==> config.mk <==
export PLATFORM = asap7
export DESIGN_NAME = wm_cycle_scheduler
export DESIGN_NICKNAME = d
export VERILOG_FILES = /design/src/rtl/wm_cycle_scheduler.sv
export SDC_FILE = /design/constraint.sdc
export NUM_CORES = 1
export LEC_CHECK = 0
export ABC_AREA = 1
export BUFFER_PORTS_ARGS = -buffer_cell BUFx2_ASAP7_75t_R
export CORE_ASPECT_RATIO = 1.5
export CORE_UTILIZATION = 52
export CORNER = BC
export CTS_CLUSTER_DIAMETER = 5
export DETAILED_ROUTE_END_ITERATION = 8
export GPL_ROUTABILITY_DRIVEN = 1
export PLACE_DENSITY_LB_ADDON = 0.2
export SLEW_MARGIN = 10
export SYNTH_ARGS = -nofsm -noshare
export SYNTH_HDL_FRONTEND = slang
export SYNTH_SLANG_ARGS = --single-unit
==> constraint.sdc <==
# times in ps, capacitances in fF
create_clock -name clk -period 160 [get_ports clk]
set_input_delay 0 -clock clk [delete_from_list [all_inputs] [get_ports clk]]
set_output_delay 0 -clock clk [all_outputs]
set_load 2 [all_outputs]
==> src/rtl/wm_cycle_scheduler.sv <==
// Two-machine washer scheduler that time-shares one drum motor.
// Each machine snapshots its phase times on start; a round-robin pointer arbitrates.
module wm_cycle_scheduler #(
    parameter int TW = 5
) (
    input  logic          clk,
    input  logic          rst_n,
    input  logic          tick,
    input  logic [1:0]    start,
    input  logic [1:0]    abort,
    input  logic [TW-1:0] wash,
    input  logic [TW-1:0] rinse,
    input  logic [TW-1:0] spin,
    output logic [1:0]    pending,
    output logic [1:0]    grant,
    output logic [1:0]    phase,
    output logic [TW-1:0] remaining,
    output logic [1:0]    done
);
    localparam int NUM_M = 2;

    typedef enum logic [1:0] {
        IDLE  = 2'b00,
        WASH  = 2'b01,
        RINSE = 2'b10,
        SPIN  = 2'b11
    } state_t;

    state_t        state, state_nx;
    logic          rr, rr_nx;
    logic [1:0]    grant_nx, pending_nx, done_nx, accept, elig;
    logic [TW-1:0] rem_nx;
    logic          own, win, advance;
    logic [TW-1:0] snap_w [NUM_M];
    logic [TW-1:0] snap_r [NUM_M];
    logic [TW-1:0] snap_s [NUM_M];

    // An abort in the same cycle beats a start for that machine.
    assign accept  = start & ~pending & ~grant & ~abort;
    assign own     = grant[1];
    assign advance = (remaining == '0) || (tick && remaining == TW'(1));
    assign phase   = state;

    always_ff @(posedge clk) begin
        for (int i = 0; i < NUM_M; i++) begin
            if (!rst_n) begin
                snap_w[i] <= '0;
                snap_r[i] <= '0;
                snap_s[i] <= '0;
            end else if (accept[i]) begin
                snap_w[i] <= wash;
                snap_r[i] <= rinse;
                snap_s[i] <= spin;
            end
        end
    end

    always_ff @(posedge clk) begin
        if (!rst_n) begin
            state     <= IDLE;
            rr        <= 1'b0;
            grant     <= '0;
            pending   <= '0;
            remaining <= '0;
            done      <= '0;
        end else begin
            state     <= state_nx;
            rr        <= rr_nx;
            grant     <= grant_nx;
            pending   <= pending_nx;
            remaining <= rem_nx;
            done      <= done_nx;
        end
    end

    always_comb begin
        state_nx   = state;
        rr_nx      = rr;
        grant_nx   = grant;
        rem_nx     = remaining;
        done_nx    = '0;
        pending_nx = (pending | accept) & ~abort;
        elig       = pending & ~abort;
        win        = elig[rr] ? rr : ~rr;

        case (state)
            IDLE: begin
                if (|elig) begin
                    state_nx = WASH;
                    grant_nx = win ? 2'b10 : 2'b01;
                    rem_nx   = snap_w[win];
                end
            end
            WASH: begin
                if (advance) begin
                    state_nx = RINSE;
                    rem_nx   = snap_r[own];
                end else if (tick) begin
                    rem_nx = remaining - TW'(1);
                end
            end
            RINSE: begin
                if (advance) begin
                    state_nx = SPIN;
                    rem_nx   = snap_s[own];
                end else if (tick) begin
                    rem_nx = remaining - TW'(1);
                end
            end
            SPIN: begin
                if (advance) begin
                    state_nx        = IDLE;
                    grant_nx        = '0;
                    rem_nx          = '0;
                    pending_nx[own] = 1'b0;
                    done_nx[own]    = 1'b1;
                    rr_nx           = ~own;
                end else if (tick) begin
                    rem_nx = remaining - TW'(1);
                end
            end
            default: state_nx = IDLE;
        endcase

        // Aborting the running machine overrides any advance decided above.
        if (|(abort & grant)) begin
            state_nx = IDLE;
            grant_nx = '0;
            rem_nx   = '0;
            done_nx  = '0;
            rr_nx    = ~own;
        end
    end
endmodule

==> results by group, run 1 <==
Timing
  – Max Freq: 6300 MHz
  – RSZ-0062 raised after global routing: yes
  – Final setup violation count: 0
  – Slew margin rel.: 0.740
  – Tmin final: 159 ps
  – Tightest Pin Transition: 83.1 ps
  – PnR worst setup slack: 1.32 ps
  – Setup Skew: 3.60 ps
  – Fin. max-slew vios: 0
  – Final Hold Fails: 0
  – Period utilisation layout: 0.992

Power and ir drop
  – PD cells: 38900 nW/um^2
  – Reg power frac: 0.317
  – Clk pwr share: 0.114
  – Net Sw Power: 0.000763 W
  – Pint: 0.00106 W
  – Combinational share of power: 0.569
  – Worst IR Drop VDD: 8.31 mV
  – Overall Power: 0.00182 W
  – Switch share: 0.419
  – Leakage: 28.3 nW

Route
  – Post-route ant nets: 0
  – 1st-iter DRT viols: 45
  – Via Count: 2684
  – Routed WL per cell: 1.46 um
  – Via density: 5.67
  – Post-Route WL: 691 um
  – Drt first pass iters: 4
  – DRC viols: 0

Global routing
  – Maximum number of pins on one net before global-route repair: 16
  – Number of global-route vias before repair: 2773
  – Gr usage total: 0.0841
  – First-pass GRT wire length: 1140 um
  – Total grt overflow: 0

Clock tree
  – CTS Buf Count: 5
  – Sink Count: 45
  – Clock transition at path regs: 31 ps
  – CTS tree: done
  – Clock root buffer: BUFx2
  – CTS H-Tree Depth: 2
  – Clock buffer depth: 2
  – Worst skew pair latency: 41 ps

Die
  – Die extent in x: 8.73 um
  – Core ar.: 66.9 um^2
  – IO Pins: 35
  – Initial cell density of the core: 0.529
  – Rows: 37
  – DIE HEIGHT: 12.1 um
  – Die ar.: 106 um^2

Logic synthesis
  – Main combinational cell family by area after synthesis: compound AO/OA/AOI/OAI gates
  – Post-synth top area share: 0.371
  – Adder-Cell Fraction of Synth Area: 0
  – Syn Inst Count: 281
  – Yosys top cell by area: DFFHQNx1
  – Dominant cells by area after synthesis: DFFHQNx1 (37%), AO22x1 (12%), NOR2x1 (8.2%)
  – Warnings from Yosys: 1
  – #FFs+latches synth: 45
  – Main synth FF type: DFFHQNx1
  – Synthesized area per cell: 0.126 um^2
  – Post-synthesis compound-gate area fraction: 0.270
  – Synth cell types: 27
  – Syn Std Cell Area: 35.4 um^2
  – Asr flop ratio synth: 0
  – Syn nets: 303
  – Post-synthesis share of cell area spent on xor and xnor gates: 0.00907
  – Register area share after synthesis: 0.371
  – Simple-gate portion of the synthesized area: 0.256

Critical path
  – Startpoint types: flip-flop
  – Worst EP arrival: 188 ps
  – Cell mode on critical path: AOI21x1
  – Critical Path Max Stage Delay: 55 ps
  – Req. time, crit path: 190 ps
  – Critical Path, Cell by Cell: INVx2 > AOI21x1 > NAND2x1 > NOR2x2 > AOI21x1 > NAND2x1 > AOI21x1
  – Critical Setup Path Class: flip-flop to flip-flop
  – Slowest CP cell: DFFHQNx2
  – CP Capture Type: flip-flop
  – Worst-path fanout max: 6

Finish
  – FILL cells: 367
  – Final non-filler cell total: 473
  – Area Growth Syn to Fin: 32.5%
  – Final core occ: 0.701
  – Commonest non-fill, non-tap cells in the layout: BUFx2 (92), INVx1 (48), DFFHQNx1 (40)
  – Finished Cell Area: 46.9 um^2
  – Nets: 420
  – Ant. Diodes: 0
  – Commonest non-fill, non-tap cell in the layout: BUFx2
  – Ratio of cells with drive above 1 in the final layout: 0.409

Place
  – Placed insts: 407
  – I/O Buffers: 34
  – DP HPWL: 508 um
  – Final Wtd Congestion: 0.541
  – Worst Setup Slack post-DPL: -4.17 ps
  – Post-DP Area: 41.8 um^2

Run status
  – Status: completed

Flow run
  – Max Cap Viol: 0

Min path
  – Hold Crit Class: primary input to flip-flop
==> layout make-up <==
type,instances,area [um^2],area share
multi-input cells,171,19.0,0.405
flip-flops and latches,45,13.2,0.281
repair buffers,119,9.33,0.199
inverters,56,2.58,0.0551
well taps,74,2.16,0.0460
clock buffers,7,0.554,0.0118
clock inverters,1,0.0729,0.00156
==> metal layers <==
layer  vias to the layer above  global-route usage  wire, um
M7                           -                   0         0
M6                           0                   0         0
M5                           0              0.0284        24
M4                          27              0.0237        38
M3                          88               0.202       387
M2                        1431               0.150       240
M1                        1138                   -         -
==> power groups by stage <==
stage,Sequential (W),Clock [W],Combinational [W]
after detailed placement,0.000596,0,0.000953
final,0.000578,0.000208,0.00104
after floorplan,0.000590,0,0.000732
after global routing,0.000581,0.000218,0.00108
after global placement,0.000595,0,0.000950
after CTS,0.000577,0.000209,0.00101
==> stage by stage <==
step	TNS, ps	hold WS (ps)
final	0	5.00
after floorplan	-15.6	-0.934
after global routing	-15.3	3.14
after CTS	0	3.24
after detailed placement	-14.6	15.1
after global placement	-5.60	14.7
==> cells in the mapped netlist (2+ instances only) <==
master and instances:
INVx1 49, DFFHQNx1 45, NOR2x1 33, AO22x1 31, NAND2x1 29, AOI21x1 20
OAI21x1 15, AND2x2 8, AO21x1 8, BUFx2 6, INVx2 6, NOR2x2 4
NOR3x1 4, AND3x1 3, AND3x2 2, AND4x1 2, AOI211x1 2, BUFx3 2
NAND3x2 2, OA21x2 2, XOR2x2 2
==> final timing paths <==
| path | from | end | slack [ps] | cells after the start |
|---|---|---|---|---|
| setup / recovery | remaining[1] | flip-flop | 1 | 7 |
| hold / removal | rinse[0] | snap_r[0][0] | 5 | 5 |
| setup reg to reg | remaining[1] | flip-flop | 1 | 7 |
| hold reg to reg | snap_w[1][1] | snap_w[1][1] | 47 | 2 |
==> worst max-delay path, delay by kind of cell (launching register included) <==
| family | cells | cell delay [ps] |
|---|---|---|
| flip-flops | 1 | 55 |
| AND/OR/NAND/NOR | 3 | 44 |
| AO/OA/AOI/OAI | 3 | 35 |
| buffers and inverters | 1 | 11 |
==> flip-flops by register name, indices dropped and copies added, names as in the netlist, named ones only <==
signal and cells:
done 2, grant 2, pending 2, phase 2
remaining 5, rr 1, snap_r 10, snap_s 10
snap_w 10
==> cells by family (layout without fill, tap and decap cells) <==
group	after synthesis	after routing
compound gates	79	79
xor+xnor	2	2
buf+inv	65	183
flops	45	45
simple gates	90	90
==> repair_timing <==
action,CTS,global route
hold buffers,52,0
pin swaps,0,10
endpoints found under the setup margin,5,9
resized for setup,2,3
setup buffers,3,3
endpoints found under the hold margin,33,0
(Power assumes the default switching activity.)
==> inputs of run 2 (changes only) <==
--- a/config.mk
+++ b/config.mk
@@ -13,7 +13,7 @@
 export CTS_CLUSTER_DIAMETER = 5
 export DETAILED_ROUTE_END_ITERATION = 8
 export GPL_ROUTABILITY_DRIVEN = 1
-export PLACE_DENSITY_LB_ADDON = 0.2
+export PLACE_DENSITY_LB_ADDON = 0.25
 export SLEW_MARGIN = 10
 export SYNTH_ARGS = -nofsm -noshare
 export SYNTH_HDL_FRONTEND = slang
==> results by group, run 2 (synthesized netlist as in run 1, its figures left out) <==
Run status
  – Status: completed

Power and ir drop
  – Reg power frac: 0.310
  – Leakage: 28.8 nW
  – Switch share: 0.416
  – Net Sw Power: 0.000787 W
  – Pint: 0.00110 W
  – Overall Power: 0.00189 W
  – Worst IR Drop VDD: 7.93 mV
  – Combinational share of power: 0.579
  – PD cells: 39900 nW/um^2
  – Clk pwr share: 0.111

Clock tree
  – Clock buffer depth: 2
  – Worst skew pair latency: 41 ps
  – CTS tree: done
  – Clock root buffer: BUFx2
  – Clock transition at path regs: 30 ps
  – Sink Count: 45
  – CTS H-Tree Depth: 2
  – CTS Buf Count: 5

Place
  – I/O Buffers: 34
  – Final Wtd Congestion: 0.545
  – Post-DP Area: 41.6 um^2
  – DP HPWL: 516 um

Timing
  – Max Freq: 6270 MHz
  – Tmin final: 159 ps
  – Setup Skew: 3.45 ps
  – Final setup violation count: 0
  – Slew margin rel.: 0.791
  – Fin. max-slew vios: 0
  – Final Hold Fails: 0
  – Tightest Pin Transition: 66.8 ps
  – RSZ-0062 raised after global routing: yes
  – Period utilisation layout: 0.996

Min path
  – Hold Crit Class: primary input to flip-flop

Finish
  – Area Growth Syn to Fin: 34.0%
  – Ant. Diodes: 0
  – Finished Cell Area: 47.4 um^2
  – Commonest non-fill, non-tap cell in the layout: BUFx2
  – Final core occ: 0.709
  – Ratio of cells with drive above 1 in the final layout: 0.422
  – Commonest non-fill, non-tap cells in the layout: BUFx2 (93), INVx1 (49), DFFHQNx1 (39)
  – Nets: 424
  – Biggest regs: snap_r (10), snap_s (10), snap_w (10)

Critical path
  – Startpoint types: flip-flop
  – Worst EP arrival: 193 ps
  – Reg2reg setup slack: 0.6 ps
  – Slowest CP cell: DFFHQNx2
  – Worst-path fanout max: 4
  – Cell mode on critical path: AOI21x1
  – Critical Path Max Stage Delay: 55 ps
  – CP Capture Type: flip-flop
  – Critical Setup Path Class: flip-flop to flip-flop
  – Critical Path, Cell by Cell: INVx2 > AOI21x1 > NAND2x1 > NOR2x2 > BUFx6f > AO21x1 > AOI21x1
  – Req. time, crit path: 193 ps

Route
  – Post-route ant nets: 0
  – 1st-iter DRT viols: 19
  – Via density: 5.58
  – Routed WL per cell: 1.48 um
  – Drt first pass iters: 4
  – DRC viols: 0
  – Via Count: 2660
  – Post-Route WL: 708 um

Die
  – Core ar.: 66.9 um^2
  – Die ar.: 106 um^2
  – IO Pins: 35
  – Initial cell density of the core: 0.529
  – Rows: 37
  – Die extent in x: 8.73 um
  – DIE HEIGHT: 12.1 um

Flow run
  – Max Cap Viol: 0

Global routing
  – Number of global-route vias before repair: 2767
  – Maximum number of pins on one net before global-route repair: 16
  – First-pass GRT wire length: 1210 um
  – Gr usage total: 0.0881
  – Total grt overflow: 0
-- run 2: repair_timing --
action / in CTS / in global routing
endpoints found under the setup margin: 5 / 11
hold buffers: 52 / 0
pin swaps: 0 / 10
resized for setup: 3 / 5
endpoints found under the hold margin: 34 / 0
setup buffers: 7 / 5
gates cloned: 0 / 0
-- run 2: layout make-up --
type | instances | area (um^2)
clock buffer | 8 | 0.627
sequential | 45 | 13.2
multi-input combinational | 171 | 19.2
timing repair buffer | 123 | 9.68
tap | 74 | 2.16
fill | 345 | 19.5
inverter | 56 | 2.57
-- run 2: path summary, 6_finish.rpt --
check                from      endpoint  cells past startpoint
max          remaining[1]      phase[0]                      7
min               spin[3]  snap_s[1][3]                      5
max reg2reg  remaining[1]      phase[0]                      7
min reg2reg  snap_w[1][2]  snap_w[1][2]                      2
-- run 2: metrics by stage --
stage	setup slack [ps]	cells	TNS [ps]	hold slack [ps]
floorplan	-8.27	281	-15.6	-0.934
global placement	0.657	405	0	14.7
detailed placement	-1.72	405	-3.19	15.3
CTS	1.51	472	0	3.30
global route	-5.36	477	-27.4	1.91
finish	0.583	477	0	4.94
-- run 2: power groups by stage --
stage,combinational [W],sequential [W],clock [W]
finish,0.00109,0.000586,0.000210
global route,0.00114,0.000591,0.000221
CTS,0.00102,0.000586,0.000210
detailed placement,0.000921,0.000606,0
global placement,0.000919,0.000605,0
floorplan,0.000732,0.000590,0
-- run 2: per-layer routing --
metal	vias up	wire, um	track usage
M7	-	0	0
M6	0	0	0
M5	0	27	0.0284
M4	30	43	0.0264
M3	104	389	0.202
M2	1380	248	0.167
M1	1146	-	-
-- run 2: worst max-delay path, delay by kind of cell (launching register included) --
| kind | cells | cell delay (ps) |
|---|---|---|
| AO/OA/AOI/OAI | 3 | 34 |
| buffers and inverters | 2 | 28 |
| flip-flops | 1 | 55 |
| AND/OR/NAND/NOR | 2 | 31 |
==> inputs of run 3 (changes only) <==
==> constraint.sdc (replaced) <==
# times in ps, capacitances in fF
create_clock -name clk -period 140 [get_ports clk]
set_input_delay 0 -clock clk [delete_from_list [all_inputs] [get_ports clk]]
set_output_delay 0 -clock clk [all_outputs]
set_load 2 [all_outputs]
==> results by group, run 3 (synthesized netlist as in run 1, its figures left out) <==
Route
  – DRC viols: 0
  – Drt first pass iters: 3
  – Via Count: 2853
  – 1st-iter DRT viols: 38
  – Via density: 5.71
  – Routed WL per cell: 1.49 um
  – Post-route ant nets: 0
  – Post-Route WL: 745 um

Finish
  – Commonest non-fill, non-tap cells in the layout: BUFx2 (84), BUFx3 (45), INVx1 (43)
  – Biggest regs: snap_r (10), snap_s (10), snap_w (10)
  – Ant. Diodes: 0
  – FILL cells: 343
  – Finished Cell Area: 51.2 um^2
  – Nets: 447
  – Area of the multi-input gates: 19.4 um^2
  – Final core occ: 0.765
  – Ratio of cells with drive above 1 in the final layout: 0.502
  – Commonest non-fill, non-tap cell in the layout: BUFx2
  – Area Growth Syn to Fin: 44.6%
  – Storage cell area: 13.2 um^2

Critical path
  – Crit path buf inv count: 0
  – R2R Path Start: remaining[2]
  – Reg2reg setup slack: -17 ps
  – Slowest CP cell: DFFHQNx2
  – R2R cell count: 6
  – Req. time, crit path: 170 ps
  – CP Capture Type: flip-flop
  – Critical Path, Cell by Cell: AND2x2 > NAND2x1 > NOR2x2 > AOI21x1 > NAND2x1 > AOI21x1
  – Worst EP arrival: 187 ps
  – Critical Path Max Stage Delay: 55 ps
  – Critical Setup Path Class: flip-flop to flip-flop
  – Startpoint types: flip-flop
  – Worst-path fanout max: 6
  – CP delay by family, top: simple AND/OR/NAND/NOR gates

Timing
  – Setup Skew: 3.69 ps
  – Slew margin rel.: 0.791
  – Final hold slack: 2.35 ps
  – Period utilisation layout: 1.12
  – PnR worst setup slack: -16.5 ps
  – Final setup violation count: 32
  – Final Hold Fails: 0
  – Tightest Pin Transition: 67.0 ps
  – Max Freq: 6390 MHz
  – Tmin final: 157 ps
  – RSZ-0062 raised after global routing: yes
  – Fin. max-slew vios: 0

Power and ir drop
  – Switch share: 0.400
  – Combinational share of power: 0.609
  – Leakage: 34.4 nW
  – Worst IR Drop VDD: 11.2 mV
  – PD cells: 45000 nW/um^2
  – Reg power frac: 0.289
  – Pint: 0.00138 W
  – Net Sw Power: 0.000922 W
  – Clk pwr share: 0.103

Min path
  – Worst hold path startpoint: abort[0]
  – Cells on Worst Hold Path: 5
  – Hold Crit Class: primary input to flip-flop
  – Hold Path Sink: rr

Die
  – Initial cell density of the core: 0.529
  – Die extent in x: 8.73 um
  – IO Pins: 35
  – Rows: 37
  – Core ar.: 66.9 um^2
  – Die ar.: 106 um^2
  – DIE HEIGHT: 12.1 um

Place
  – DP HPWL: 523 um
  – Post-DP Area: 44.5 um^2
  – I/O Buffers: 34
  – Worst Setup Slack post-DPL: -18.3 ps
  – Final Wtd Congestion: 0.535

Flow run
  – Max Cap Viol: 0

Clock tree
  – Clock buffer depth: 2
  – Clock transition at path regs: 30 ps
  – CTS tree: done
  – Sink Count: 45
  – Worst skew pair latency: 41 ps
  – Clock root buffer: BUFx2
  – CTS Buf Count: 5
  – CTS H-Tree Depth: 2

Global routing
  – First-pass GRT wire length: 1200 um
  – Total grt overflow: 0
  – Maximum number of pins on one net before global-route repair: 16
  – Number of global-route vias before repair: 2862
  – Gr usage total: 0.0889

Run status
  – Status: finished with violations
  – Failing checks: setup timing
[run 3: changes by cell type in the layout (fill, tap and decap cells not counted), sizes merged]
cell | previous run | this run
BUF | 131 | 154
[run 3: area by class of cell]
| cell class | instances | share of cell area |
|---|---|---|
| Sequential cell | 45 | 0.258 |
| Multi-Input combinational cell | 171 | 0.379 |
| Inverter | 56 | 0.0536 |
| Clock buffer | 8 | 0.0123 |
| Timing Repair Buffer | 146 | 0.254 |
| Tap cell | 74 | 0.0422 |
[run 3: per-stage QoR]
stage,TNS (ps),power (W),instances
finish,-289,0.00230,500
global route,-464,0.00237,500
CTS,-255,0.00225,495
detailed placement,-359,0.00190,431
global placement,-338,0.00190,431
floorplan,-228,0.00152,281
[run 3: power groups by stage]
stage	clock network [W]	registers [W]	logic, W
finish	0.000236	0.000665	0.00140
global route	0.000252	0.000669	0.00145
CTS	0.000238	0.000664	0.00134
detailed placement	0	0.000686	0.00121
global placement	0	0.000685	0.00121
floorplan	0	0.000680	0.000843
[run 3: worst reg2reg max path: stages, from the launching register on]
cell,delay [ps]
DFFHQNx2,55
AND2x2,21
NAND2x1,15
NOR2x2,19
AOI21x1,16
NAND2x1,9
AOI21x1,11
[run 3: worst max-delay path by stage]
stage | startpoint | to | slack, ps | cells past startpoint
after floorplan | remaining[3] | pending[0] | -28 | 6
after global placement | remaining[2] | pending[1] | -16 | 6
after detailed placement | remaining[2] | pending[1] | -18 | 6
after CTS | remaining[0] | flip-flop | -17 | 7
after global routing | remaining[0] | flip-flop | -22 | 7
final | remaining[2] | flip-flop | -17 | 6
[run 3: routing by layer]
layer / up-vias / GRT usage / routed length (um)
M6: 0 / 0 / 0
M7: - / 0 / 0
M3: 107 / 0.209 / 421
M5: 0 / 0.0288 / 22
M4: 31 / 0.0229 / 39
M2: 1523 / 0.166 / 261
M1: 1192 / - / -
[run 3: what timing repair did]
action                     CTS  global route
hold endpoints to repair    34             1
resized for setup           35            20
setup endpoints to repair   36            49
pin swaps                   13            11
hold buffers                49             1
cloned                       1             0
setup buffers                7             4
